**config.mk**
```make
export PLATFORM = ihp-sg13g2
export DESIGN_NAME = logic_op_core
export DESIGN_NICKNAME = d
export VERILOG_FILES = /design/src/rtl/logic_op_pkg.sv /design/src/rtl/logic_op_fifo.sv /design/src/rtl/logic_op_core.sv
export SDC_FILE = /design/constraint.sdc
export NUM_CORES = 1
export LEC_CHECK = 0
export ABC_AREA = 0
export BUFFER_PORTS_ARGS = -buffer_cell sg13g2_buf_2
export CAP_MARGIN = 5
export CELL_PAD_IN_SITES_DETAIL_PLACEMENT = 1
export CELL_PAD_IN_SITES_GLOBAL_PLACEMENT = 1
export CORE_UTILIZATION = 51
export CTS_CLUSTER_DIAMETER = 50
export DETAILED_ROUTE_END_ITERATION = 7
export HOLD_SLACK_MARGIN = 0.05
export PLACE_DENSITY = 0.82
export SLEW_MARGIN = 10
export SYNTH_ARGS = -nofsm -noshare
export SYNTH_HDL_FRONTEND = slang
export SYNTH_SLANG_ARGS = --single-unit
```
**constraint.sdc**
```tcl
create_clock -name clk -period 1.65 [get_ports clk]
set_input_delay 0.33 -clock clk [delete_from_list [all_inputs] [get_ports clk]]
set_output_delay 0.33 -clock clk [all_outputs]
set_load 0.005 [all_outputs]
```
**src/rtl/logic_op_pkg.sv**
```systemverilog
// Shared types and the opcode evaluator for logic_op_core.
// Shift/rotate opcodes 8..11 are compiled in only when LOGIC_OP_EXT_OPS_EN is defined.
package logic_op_pkg;

  typedef enum logic [3:0] {
    OP_AND   = 4'd0,
    OP_OR    = 4'd1,
    OP_XOR   = 4'd2,
    OP_NAND  = 4'd3,
    OP_NOR   = 4'd4,
    OP_XNOR  = 4'd5,
    OP_NOTA  = 4'd6,
    OP_PASSA = 4'd7,
    OP_SHL   = 4'd8,
    OP_SHR   = 4'd9,
    OP_ROL   = 4'd10,
    OP_ROR   = 4'd11
  } op_e;

  typedef struct packed {
    logic [3:0] a;
    logic [3:0] b;
    op_e        op;
  } entry_t;

  typedef enum logic [1:0] {
    ST_IDLE,
    ST_ISSUE,
    ST_GAP_WAIT
  } state_e;

  // Returns {legal, result}; unlisted opcodes are reported illegal with a zero result.
  function automatic logic [4:0] op_eval(input logic [3:0] a, input logic [3:0] b, input op_e op);
    logic       legal;
    logic [3:0] res;
`ifdef LOGIC_OP_EXT_OPS_EN
    logic [7:0] dbl;
    dbl = {a, a};
`endif
    legal = 1'b1;
    res   = '0;
    case (op)
      OP_AND:   res = a & b;
      OP_OR:    res = a | b;
      OP_XOR:   res = a ^ b;
      OP_NAND:  res = ~(a & b);
      OP_NOR:   res = ~(a | b);
      OP_XNOR:  res = ~(a ^ b);
      OP_NOTA:  res = ~a;
      OP_PASSA: res = a;
`ifdef LOGIC_OP_EXT_OPS_EN
      OP_SHL:   res = a << b[1:0];
      OP_SHR:   res = a >> b[1:0];
      OP_ROL: begin
        dbl = dbl << b[1:0];
        res = dbl[7:4];
      end
      OP_ROR: begin
        dbl = dbl >> b[1:0];
        res = dbl[3:0];
      end
`endif
      default:  legal = 1'b0;
    endcase
    return {legal, res};
  endfunction

endpackage

```
**src/rtl/logic_op_fifo.sv**
```systemverilog
// Synchronous command FIFO with occupancy count; async active-high reset.
module logic_op_fifo
  import logic_op_pkg::*;
#(
  parameter int unsigned DEPTH = 4,
  localparam int unsigned AW = $clog2(DEPTH),
  localparam int unsigned LW = AW + 1
) (
  input  logic          clk,
  input  logic          rst,
  input  logic          push,
  input  entry_t        wdata,
  input  logic          pop,
  output entry_t        rdata,
  output logic          full,
  output logic          empty,
  output logic [LW-1:0] level
);

  entry_t        mem [DEPTH];
  logic [AW-1:0] wr_ptr;
  logic [AW-1:0] rd_ptr;
  logic          do_push;
  logic          do_pop;

  assign full    = (level == LW'(DEPTH));
  assign empty   = (level == '0);
  assign do_push = push && !full;
  assign do_pop  = pop && !empty;
  assign rdata   = mem[rd_ptr];

  always_ff @(posedge clk) begin
    if (do_push) mem[wr_ptr] <= wdata;
  end

  always_ff @(posedge clk or posedge rst) begin
    if (rst) begin
      wr_ptr <= '0;
      rd_ptr <= '0;
      level  <= '0;
    end else begin
      if (do_push) wr_ptr <= wr_ptr + AW'(1);
      if (do_pop)  rd_ptr <= rd_ptr + AW'(1);
      case ({do_push, do_pop})
        2'b10:   level <= level + LW'(1);
        2'b01:   level <= level - LW'(1);
        default: level <= level;
      endcase
    end
  end

endmodule

```
**src/rtl/logic_op_core.sv**
```systemverilog
// Logic-op execution stage: buffered commands, one result pulse per command, GAP spacing.
// Build option: LOGIC_OP_EXT_OPS_EN enables shift/rotate opcodes in logic_op_pkg::op_eval.
module logic_op_core
  import logic_op_pkg::*;
#(
  parameter int unsigned FIFO_DEPTH = 4,
  parameter int unsigned GAP        = 0,
  localparam int unsigned LW = $clog2(FIFO_DEPTH) + 1
) (
  input  logic          clk,
  input  logic          rst,
  input  logic          in_valid,
  output logic          in_ready,
  input  logic [3:0]    in_a,
  input  logic [3:0]    in_b,
  input  logic [3:0]    in_op,
  output logic [3:0]    data,
  output logic          data_en,
  output logic          err,
  output logic [LW-1:0] fifo_level
);

  localparam bit         HAS_GAP  = (GAP != 0);
  localparam logic [3:0] GAP_LOAD = HAS_GAP ? 4'(GAP - 1) : 4'd0;

  state_e     state;
  state_e     state_nx;
  logic [3:0] gap_cnt;
  entry_t     wdata;
  entry_t     head;
  logic       fifo_full;
  logic       fifo_empty;
  logic       push;
  logic       issue;
  logic       ev_legal;
  logic [3:0] ev_res;
  logic       remaining;

  assign wdata    = '{a: in_a, b: in_b, op: op_e'(in_op)};
  assign in_ready = !fifo_full;
  assign push     = in_valid && in_ready;
  assign issue    = (state == ST_ISSUE);

  logic_op_fifo #(
    .DEPTH(FIFO_DEPTH)
  ) u_fifo (
    .clk  (clk),
    .rst  (rst),
    .push (push),
    .wdata(wdata),
    .pop  (issue),
    .rdata(head),
    .full (fifo_full),
    .empty(fifo_empty),
    .level(fifo_level)
  );

  assign {ev_legal, ev_res} = op_eval(head.a, head.b, head.op);

  // Level still counts the entry being popped; a same-cycle push keeps the pipe busy.
  assign remaining = (fifo_level > LW'(1)) || push;

  always_comb begin
    state_nx = state;
    case (state)
      ST_IDLE: begin
        if (!fifo_empty) state_nx = ST_ISSUE;
      end
      ST_ISSUE: begin
        if (ev_legal && HAS_GAP) state_nx = ST_GAP_WAIT;
        else if (remaining)      state_nx = ST_ISSUE;
        else                     state_nx = ST_IDLE;
      end
      ST_GAP_WAIT: begin
        if (gap_cnt == '0) state_nx = fifo_empty ? ST_IDLE : ST_ISSUE;
      end
      default: state_nx = ST_IDLE;
    endcase
  end

  always_ff @(posedge clk or posedge rst) begin
    if (rst) begin
      state   <= ST_IDLE;
      gap_cnt <= '0;
      data    <= '0;
      data_en <= 1'b0;
      err     <= 1'b0;
    end else begin
      state <= state_nx;
      if (issue)                                   gap_cnt <= GAP_LOAD;
      else if (state == ST_GAP_WAIT && gap_cnt != '0) gap_cnt <= gap_cnt - 4'd1;
      data_en <= issue && ev_legal;
      err     <= issue && !ev_legal;
      if (issue && ev_legal) data <= ev_res;
    end
  end

endmodule

```
# Word-level counts from Yosys, hierarchy flattened
# Memories as Yosys holds them, arrays and structs flattened.
# Cells that the tools add are included.
dict set report classes {
  n_bitwise 7
  eq_ne 14
  magnitude_cmp 1
  reduce_logical 19
  muxes 12
  n_addsub 5
}
# cell count
set ops {}
lappend ops {{$pmux W4 S8} 1}
lappend ops {{$eq A4 B3 Y1 const B} 4}
lappend ops {{$not A4 Y4} 4}
lappend ops {{$eq A4 B2 Y1 const B} 2}
lappend ops {{$logic_not A4 Y1} 2}
lappend ops {{$mux W4} 2}
lappend ops {{$reduce_or A8 Y1} 1}
lappend ops {{$logic_and A1 B1 Y1} 6}
lappend ops {{$pmux W2 S3} 1}
lappend ops {{$pmux W3 S2} 1}
lappend ops {{$mux W1} 5}
lappend ops {{$add A2 B1 Y2 const B} 2}
lappend ops {{$and A4 B4 Y4} 1}
lappend ops {{$eq A2 B1 Y1 const B} 2}
lappend ops {{$eq A2 B2 Y1 const B} 2}
lappend ops {{$eq A4 B1 Y1 const B} 1}
lappend ops {{$mux W2} 2}
lappend ops {{$ne A2 B2 Y1 const B} 2}
lappend ops {{$or A4 B4 Y4} 1}
lappend ops {{$reduce_bool A2 Y1} 2}
lappend ops {{$reduce_bool A4 Y1} 1}
lappend ops {{$sub A4 B1 Y4 const B} 1}
lappend ops {{$xor A4 B4 Y4} 1}
lappend ops {{$add A3 B1 Y3 const B} 1}
lappend ops {{8 further kinds} 10}
dict set report word_totals {
  memories 1
  output_inout_bits 10
  mem_bits_rw 48
  elab_cells 67
  in_bits 15
  reg_bits 19
}
# memory depth word_bits rd rd_ports_with_merged_regs wr line_no
set memory_table {}
lappend memory_table {u_fifo.mem 4 12 1 0 1 logic_op_fifo.sv:20} ;# entry_t mem [DEPTH];

# Logic depth before layout (Yosys ltp)
# Gate-level depths: netlist (run 1).
dict set report depth {
  depth_word 6
  ltp_mapped 8
  ltp_nobuf 5
}

# Modules after synthesis
# A second synthesis (run 1) with hierarchy kept.
dict set report hier_totals {
  cells_unflattened 248
  area_unflattened_um2 5744.2
}
# mod area_per_inst_um2 cells_each seq_area_each_um2 instances
set by_module_without_submodules {}
lappend by_module_without_submodules {logic_op_fifo 4606.8 164 2694.4 1}
lappend by_module_without_submodules {logic_op_core 1137.5 84 342.9 1}

# Worst setup path before layout (run 1)
# OpenSTA, ideal clock, no wires.
dict set report synth_timing {
  kind {reg2reg}
  startpoint {register u_fifo.rd_ptr[0]}
  endpoint {register data[1]}
  setup_slack_ns 0.445
  arrival_time_ns 1.089
  path_stages_with_launch 8
  setup_ns 0.116
  path_buffers 3
  t_required_ns 1.534
  period_less_slack_ns 1.205
  cell_sequence {dfrbpq_1 > buf_16 > buf_16 > mux4_1 > nand2b_2 > buf_8 > nor4_2 > or3_1}
}
dict set report synth_between {
  elab_chain_cells 5
  word_cells_on_any_way 20
  cone_classes {eq/ne: 7; mux: 2; bitwise: 7; reduce/logical: 3; memory: 1}
}
# element line_no
set synth_lines {}
lappend synth_lines {{start, declared} logic_op_fifo.sv:22} ;# logic [AW-1:0] rd_ptr;
lappend synth_lines {{start signal, assigned} logic_op_fifo.sv:43} ;# if (do_pop) rd_ptr <= rd_ptr + AW'(1);
lappend synth_lines {{$mem_v2 Z4 W12 (*)} -}
lappend synth_lines {{$eq A4 B3 Y1 (tied with other cells)} logic_op_pkg.sv:42} ;# case (op)
lappend synth_lines {{$reduce_or A8 Y1 (no line)} -}
lappend synth_lines {{$mux W1} logic_op_pkg.sv:42}
lappend synth_lines {{$logic_and A1 B1 Y1} logic_op_core.sv:94} ;# if (issue && ev_legal) data <= ev_res;
lappend synth_lines {{end signal, assigned} logic_op_core.sv:94}
lappend synth_lines {{end, declared} logic_op_core.sv:17} ;# output logic [3:0] data,
# Every way passes the cells marked *; elsewhere a longest branch is shown, timed or not.
# A chain may end at the register's enable or synchronous reset.

# Worst setup path in the final report (run 1)
dict set report layout_timing {
  startpoint {register u_fifo.rd_ptr[0]}
  endpoint {register data[0]}
}
# The elaborated chain is that of the path after synthesis.

==> results of run 1 <==
==> worst register-to-register path, stage by stage (launching register included) <==
cell	delay, ns
dfrbpq_1	0.33
buf_1	0.32
mux4_1	0.37
o21ai_1	0.12
a21o_1	0.12
a22oi_1	0.05
or3_1	0.13
==> area by class of cell <==
| type | instances | area share [%] |
|---|---|---|
| flip-flops and latches | 62 | 45.91 |
| multi-input cells | 157 | 35.74 |
| repair buffers | 48 | 6.171 |
| clock buffers | 17 | 5.924 |
| tie cells | 48 | 5.266 |
| inverters | 10 | 0.8228 |
| clock inverters | 2 | 0.1646 |
==> path summary, 6_finish.rpt <==
kind                             startpoint  slack, ns                to
max                        u_fifo.rd_ptr[0]        0.1           data[0]
min                                 in_a[1]       0.22  u_fifo.mem[3][9]
max reg2reg                u_fifo.rd_ptr[0]        0.1           data[0]
min reg2reg                         data[2]       0.30           data[2]
max in group asynchronous               rst       1.08   u_fifo.level[0]
min in group asynchronous               rst       0.34           data_en
==> sequential cells by signal, indices dropped and copies added (netlist names) <==
name / cells
u_fifo.rd_ptr: 2
err: 1
data: 4
u_fifo.mem: 48
u_fifo.wr_ptr: 2
state: 1
data_en: 1
u_fifo.level: 3
==> logic make-up (layout without fill, tap and decap cells) <==
| logic type | Yosys count | count (layout) | synth area share [%] |
|---|---|---|---|
| multiplexers | 66 | 66 | 25.14 |
| flip-flops | 62 | 62 | 53.14 |
| XOR/XNOR | 5 | 5 | 1.270 |
| buffers and inverters | 26 | 77 | 5.365 |
| other | 1 | 48 | 0.1270 |
| AO/OA/AOI/OAI | 31 | 31 | 5.617 |
| AND/OR/NAND/NOR | 55 | 55 | 9.334 |
==> cells in the mapped netlist, drive strengths merged (4+ instances only) <==
library cell,count
dfrbpq,62
mux2,54
buf,16
o21ai,15
mux4,12
inv,10
nand2,8
nor2,7
a21oi,6
and2,6
nor3,6
or2,6
a221oi,5
nand2b,5
or3,4
xnor2,4
==> stage by stage <==
step           setup WS [ns]  utilization (%)
6_report             0.09871            61.38
3_3_place_gp          0.1523            57.64
3_5_place_dp          0.1151            57.64
2_1_floorplan         0.4453                -
5_1_grt             0.007482            61.38
4_1_cts              0.09257            61.38
==> power groups by stage <==
| stage | Sequential (mW) | Clock [mW] | Combinational (mW) |
|---|---|---|---|
| finish | 3.41 | 1.16 | 2.63 |
| global route | 3.49 | 1.25 | 2.91 |
| CTS | 3.43 | 1.18 | 2.65 |
| detailed placement | 3.45 | 0 | 2.63 |
| global placement | 3.42 | 0 | 2.57 |
| floorplan | 3.31 | 0 | 2.32 |
==> routing by layer <==
layer | global-route usage, % | wire length [µm] | vias up
Metal3 | 10.31 | 3871 | 16
Metal1 | - | - | 1107
Metal4 | 0 | 91 | 0
Metal2 | 18.12 | 5231 | 942
Metal5 | 0 | 0 | -
==> impl_metrics.toml, run 1 <==
[cts]
cts_sinks = 62
clock_latency_ns = 0.33
cts.path.max_buffers = 2
postCtsSetupRepairBufs = 0
clk_pin_slew_worst_paths_ns = 0.03
cts_root_buf = "buf_4"
ctsResizeCount = 0
cts_buffers = 17
cts_tree = "built"
h-tree-depth = 4
hold_buffers = 0

[yosys]
synthCells = 246
ys_types = 31
syn_area_um2 = 5715
yosysTopAreaCell = "dfrbpq_1"
synth_area_leaders = "dfrbpq_1 (53%), mux2_1 (17%), mux4_1 (8.0%)"
synth_warnings = 1
ys_ff_latch = 62
yosysSeqAreaShare_pct = 53.14
avgSynthCellArea_um2 = 23.23
ys.flop_type = "dfrbpq_1"
yosys.area.top_type_share_pct = 53.14

[sta]
drv_fanout = 1
worstMarginPinSlew_ns = 0.5944
fmax_ghz = 0.6446
skew_ns = 0.003435
fin_crit_ns = 1.551
whs_ns = 0.2151
setup_viol = 0
min_period_over_period_pct = 94.02
max_slew_margin_pct = 76.29
hold_viol = 0
slew_violations = 0
grt_setup_unrepaired = "no"
tns_ns = 0

[pwr]
clkPwrFrac_pct = 16.1
p_comb_share_pct = 36.5
cellPowerDensity_nw_per_um2 = 1088
p_int_mw = 5.299
seqPwrFrac_pct = 47.4
switching_share_pct = 26.37
p_switching_mw = 1.898
p_leak_nw = 271.2
ir_drop_uv = 6536
power_mw = 7.197

[min_path]
hold_path_depth = 2
worstHoldPathType = "in -> reg"

[drt]
ant_nets = 0
drtIter0Drc = 111
drtPass1Iterations = 4
vias = 2065
drc = 0
wl_per_cell_um = 26.72
drt_wl_total_mm = 9.193
vias_per_cell = 6.003

[finish]
fillers = 644
multi_input_area_um2 = 2364
fin_nets = 359
drive_gt1_share_pct = 14.53
final_cell_area_um2 = 6615
layout_commonest_cell = "dfrbpq_1"
mostFrequentLayoutCells = "dfrbpq_1 (62), mux2_1 (54), tiehi (48), buf_2 (29), buf_1 (18)"
seq_area_um2 = 3037
diodes = 0
final_cells = 344
syn2layout_area_growth_pct = 15.75

[die]
coreArea_um2 = 10780
nWellTaps = 0
start_util_pct = 53.03
ioPinCount = 25
die_area_um2 = 19840
die_x_um = 140.9
rows = 27
die_height_um = 140.9

[global_routing]
first_global_vias = 2234
grt_overflow = 0
antenna_found_initial = 0
grt_max_degree = 17
grt_pass1_wl_mm = 14.85
grt_usage_pct = 6.879

[placement]
place_area_um2 = 6213
dp_hpwl_mm = 6.953
placed_cells = 325
place_congestion = 0.4540
io_buffers = 24

[setup_path]
path_class = "reg -> reg"
critPathTopFamily = "multiplexers"
slowest_delay_ns = 0.37
crit_path_start_kind = "register"
arrival_ns = 1.76
cp_num_cells = 6
cp-end-kind = "register"
path_cells = "buf_1 -> mux4_1 -> o21ai_1 -> a21o_1 -> a22oi_1 -> or3_1"
reg2reg_depth = 6
path_max_fanout = 7
cp_slowest_cell = "mux4_1"
critPathBufInv = 1
required_ns = 1.86

[outcome]
violations = "max-fanout violations"
status = "finished, violations left"

[job]
drv_cap = 0
No activity file was read; power rests on OpenSTA's default activity.
==> run 2, diff against run 1 <==
==> constraint.sdc (replaced) <==
create_clock -name clk -period 1.74 [get_ports clk]
set_input_delay 0.348 -clock clk [delete_from_list [all_inputs] [get_ports clk]]
set_output_delay 0.348 -clock clk [all_outputs]
set_load 0.005 [all_outputs]
==> run 2 against run 1 <==
Compared with the run above: the flow still finishes with violations (max-fanout violations); hold slack improved by 0.017 ns; fmax shrank 2.9%; first-iteration DRC count is 19% higher; sequential cell count stayed put; register-to-register slack gained 0.04 ns; largest power group unchanged.
==> impl_metrics.toml, run 2 (synthesized netlist as in run 1, its figures left out) <==
[outcome]
status = "finished, violations left"
violations = "max-fanout violations"

[setup_path]
crit_path_start_kind = "register"
path_max_fanout = 7
path_class = "reg -> reg"
required_ns = 1.95
arrival_ns = 1.81
cp-end-kind = "register"

[cts]
clk_pin_slew_worst_paths_ns = 0.03
cts_tree = "built"
ctsResizeCount = 0
clock_latency_ns = 0.33
cts_buffers = 17
cts_sinks = 62
cts.path.max_buffers = 2
h-tree-depth = 4
postCtsSetupRepairBufs = 0
cts_root_buf = "buf_4"
hold_buffers = 0

[die]
die_x_um = 140.9
ioPinCount = 25
die_area_um2 = 19840
rows = 27
coreArea_um2 = 10780
die_height_um = 140.9
start_util_pct = 53.03
nWellTaps = 0

[pwr]
p_comb_share_pct = 36.9
clkPwrFrac_pct = 15.9
switching_share_pct = 26.98
seqPwrFrac_pct = 47.2
ir_drop_uv = 7141
cellPowerDensity_nw_per_um2 = 1040
p_int_mw = 5.012
p_switching_mw = 1.851
p_leak_nw = 269.5
power_mw = 6.863

[sta]
skew_ns = 0.005342
drv_fanout = 1
fmax_ghz = 0.6261
setup_viol = 0
max_slew_margin_pct = 72.14
whs_ns = 0.2321
min_period_over_period_pct = 91.79
worstMarginPinSlew_ns = 0.6986
grt_setup_unrepaired = "no"
tns_ns = 0
fin_crit_ns = 1.597
hold_viol = 0
slew_violations = 0

[global_routing]
first_global_vias = 2312
grt_pass1_wl_mm = 15.25
grt_overflow = 0
grt_max_degree = 17
grt_usage_pct = 7.128
antenna_found_initial = 0

[finish]
drive_gt1_share_pct = 14.37
top_regs = "u_fifo.mem x48, data x4, u_fifo.level x3"
fin_nets = 356
mostFrequentLayoutCells = "dfrbpq_1 (62), mux2_1 (54), tiehi (48), buf_2 (28), buf_8 (17)"
layout_commonest_cell = "dfrbpq_1"
syn2layout_area_growth_pct = 15.49
diodes = 0
largest_register = "u_fifo.mem"
largest_reg_flops = 48
utilization_pct = 61.25

[drt]
drc = 0
wl_metal2_mm = 5.433
top_layer = "Metal4"
drtIter0Drc = 132
vias_per_cell = 6.152
wl_per_cell_um = 27.59
dr_wl_metal4_um = 86
drtPass1Iterations = 4
wl_metal3_mm = 3.888
ant_nets = 0
vias = 2098
drt_wl_total_mm = 9.408

[min_path]
worstHoldPathType = "in -> reg"

[placement]
dp_hpwl_mm = 7.113
place_congestion = 0.4653
io_buffers = 24

[job]
drv_cap = 0
==> run 2: cell count changes in the layout (fill, tap and decap cells not counted) <==
cell   previous run  this run
buf_1            18        16
buf_2            29        28
buf_4             2         1
buf_8            16        17
==> run 2: cell type report <==
class                           instances  area (µm²)
Timing Repair Buffer                   45       393.7
Fill cell                             650        4177
Clock buffer                           17       391.9
Tie cell                               48       348.4
Clock inverter                          2       10.89
Inverter                               10       54.43
Sequential cell                        62        3037
Multi-Input combinational cell        157        2364
==> run 2: worst paths after layout <==
path	startpoint	to	slack [ns]	cells after the start
worst min register to register	data[2]	data[2]	0.29	2
min in group asynchronous	rst	data[1]	0.36	2
worst min-delay path	in_a[2]	u_fifo.mem[1][10]	0.23	2
worst max register to register	u_fifo.rd_ptr[0]	data[0]	0.14	6
max in group asynchronous	rst	u_fifo.rd_ptr[1]	1.16	3
worst max-delay path	u_fifo.rd_ptr[0]	data[0]	0.14	6
==> run 2: stage by stage <==
step / area (µm²) / cells / worst slack (ns)
detailed placement: 6198 / 322 / 0.1426
finish: 6601 / 341 / 0.1428
global placement: 6198 / 322 / 0.1939
global route: 6601 / 341 / 0.01965
CTS: 6601 / 341 / 0.1317
floorplan: 6056 / 293 / 0.5353
==> run 2: critical path, stage by stage (launching register included) <==
cell,delay [ns]
dfrbpq_1,0.35
buf_1,0.33
mux4_1,0.38
o21ai_1,0.11
a21o_1,0.12
a22oi_1,0.05
or3_1,0.13
==> run 2: per-layer routing <==
layer / up-vias / global-route usage [%]
Metal4: 0 / 0
Metal3: 26 / 10.69
Metal2: 978 / 18.78
Metal1: 1094 / -
Metal5: - / 0
==> run 2: power by group through the flow <==
stage	registers, mW	logic [mW]	clock network, mW
after floorplan	3.14	2.20	0
after global routing	3.31	2.80	1.18
final	3.24	2.53	1.09
after detailed placement	3.27	2.51	0
after global placement	3.25	2.42	0
after CTS	3.25	2.54	1.11
==> run 3, diff against run 2 <==
--- a/config.mk
+++ b/config.mk
@@ -10,11 +10,11 @@
 export CAP_MARGIN = 5
 export CELL_PAD_IN_SITES_DETAIL_PLACEMENT = 1
 export CELL_PAD_IN_SITES_GLOBAL_PLACEMENT = 1
-export CORE_UTILIZATION = 51
+export CORE_UTILIZATION = 54
 export CTS_CLUSTER_DIAMETER = 50
 export DETAILED_ROUTE_END_ITERATION = 7
 export HOLD_SLACK_MARGIN = 0.05
-export PLACE_DENSITY = 0.82
+export PLACE_DENSITY_LB_ADDON = 0.1
 export SLEW_MARGIN = 10
 export SYNTH_ARGS = -nofsm -noshare
 export SYNTH_HDL_FRONTEND = slang
==> constraint.sdc (replaced) <==
create_clock -name clk -period 2.05 [get_ports clk]
set_input_delay 0.41 -clock clk [delete_from_list [all_inputs] [get_ports clk]]
set_output_delay 0.41 -clock clk [all_outputs]
set_load 0.005 [all_outputs]
==> run 3 against run 2 <==
Compared with the run above: the flow still finishes with violations (max-fanout violations); global-route usage barely moved; total power decreased by 15%; clock power decreased by 15%; first-iteration DRC count decreased by 23%; combinational power fell by 15%; wire length is 3.0% lower; critical endpoint is now data[3]; highest routed layer unchanged.
==> impl_metrics.toml, run 3 (synthesized netlist as in run 1, its figures left out) <==
[outcome]
status = "finished, violations left"
violations = "max-fanout violations"

[min_path]
min_to = "data[2]"
worstHoldPathType = "reg -> reg"
hold_path_depth = 2
worstHoldStart = "data[2]"

[placement]
placed_cells = 325
io_buffers = 24
pre_cts_ws_ns = 0.5030
place_congestion = 0.4775
dp_hpwl_mm = 6.804

[global_routing]
first_global_vias = 2269
antenna_found_initial = 0
grt_overflow = 0
use_metal2_pct = 18.59
grt_pass1_wl_mm = 14.90
grt_max_degree = 17
busiest_layer = "Metal2"
grtUsagemetal4_pct = 0
grt.metal3_usage_pct = 10.95
grt_usage_pct = 7.147

[die]
die_area_um2 = 19010
ioPinCount = 25
rows = 26
coreArea_um2 = 10050
nWellTaps = 0
die_height_um = 137.9
start_util_pct = 56.88
die_x_um = 137.9

[cts]
cts.path.max_buffers = 2
cts_sinks = 62
cts_tree = "built"
ctsResizeCount = 0
cts_root_buf = "buf_4"
hold_buffers = 0
postCtsSetupRepairBufs = 0
cts_buffers = 17
clk_pin_slew_worst_paths_ns = 0.03
clock_latency_ns = 0.34
h-tree-depth = 4

[drt]
drtPass1Iterations = 4
vias = 2034
drt_wl_total_mm = 9.124
ant_nets = 0
wl_per_cell_um = 26.52
vias_per_cell = 5.913
drc = 0
drtIter0Drc = 102

[setup_path]
crit_path_start_kind = "register"
critPathBufInv = 2
r2r-start = "u_fifo.rd_ptr[0]"
critPathTopFamily = "simple AND/OR/NAND/NOR gates"
path_class = "reg -> reg"
cp-end-kind = "register"
r2r_slack_ns = 0.51
slowest_delay_ns = 0.38
reg2reg_depth = 6
required_ns = 2.27
path_max_fanout = 8
arrival_ns = 1.76
reg2reg_to = "data[3]"
cp_slowest_cell = "mux4_1"
path_cells = "buf_2 -> mux4_1 -> nand2b_2 -> buf_1 -> nor4_2 -> or3_1"

[finish]
fin_nets = 359
layout_commonest_cell = "dfrbpq_1"
seq_area_um2 = 3037
drive_gt1_share_pct = 14.24
diodes = 0
largest_register = "u_fifo.mem"
fillers = 570
multi_input_area_um2 = 2364
largest_reg_flops = 48
mostFrequentLayoutCells = "dfrbpq_1 (62), mux2_1 (54), tiehi (48), buf_2 (28), buf_1 (19)"
syn2layout_area_growth_pct = 15.87
final_cells = 344
top_regs = "u_fifo.mem x48, data x4, u_fifo.level x3"

[pwr]
cellPowerDensity_nw_per_um2 = 877.7
ir_drop_uv = 6613
p_leak_nw = 226.7

[sta]
slew_violations = 0
grt_setup_unrepaired = "no"
min_period_over_period_pct = 75.26
fin_crit_ns = 1.543
max_slew_margin_pct = 76.30
tns_ns = 0
drv_fanout = 1
worstMarginPinSlew_ns = 0.5942
fmax_ghz = 0.6481
setup_viol = 0
layout_setup_ws_ns = 0.5071
hold_viol = 0
skew_ns = 0.005183

[job]
drv_cap = 0
[run 3: cell type report]
cell class / count / area share, %
clock buffer: 17 / 5.918
clock inverter: 2 / 0.1644
inverter: 10 / 0.8219
multi-input combinational: 157 / 35.70
sequential: 62 / 45.86
tie: 48 / 5.260
timing repair buffer: 48 / 6.274
[run 3: report_power, final]
group,total [mW],internal (mW),switching [mW]
clock network,0.927,0.590,0.337
logic,2.16,1.18,0.987
registers,2.72,2.49,0.233
total,5.81,4.26,1.56
[run 3: worst register-to-register path: stages (launching register included)]
cell      delay [ns]
dfrbpq_1        0.21
buf_2           0.19
mux4_1          0.38
nand2b_2        0.21
buf_1           0.17
nor4_2          0.16
or3_1           0.11
[run 3: worst max path at each step]
stage / startpoint / cells after the start / endpoint
global route: u_fifo.rd_ptr[1] / 7 / data[0]
floorplan: in_valid / 5 / u_fifo.mem[1][10]
CTS: u_fifo.rd_ptr[1] / 7 / data[0]
global placement: u_fifo.rd_ptr[0] / 6 / data[3]
detailed placement: u_fifo.rd_ptr[1] / 7 / data[0]
finish: u_fifo.rd_ptr[0] / 6 / data[3]
[run 3: per-layer routing]
| metal | up-vias | wire [µm] |
|---|---|---|
| Metal3 | 24 | 3997 |
| Metal4 | 0 | 119 |
| Metal2 | 910 | 5008 |
| Metal5 | - | 0 |
| Metal1 | 1100 | - |
[run 3: per-stage QoR]
| step | instance area, µm² | utilization, % | power, mW | hold WS (ns) |
|---|---|---|---|---|
| floorplan | 6056 | - | 4.527 | 0.2697 |
| global placement | 6220 | 61.90 | 4.831 | 0.2712 |
| detailed placement | 6220 | 61.90 | 4.892 | 0.2778 |
| CTS | 6623 | 65.91 | 5.841 | 0.2811 |
| global route | 6623 | 65.91 | 6.157 | 0.2603 |
| finish | 6623 | 65.91 | 5.813 | 0.2825 |
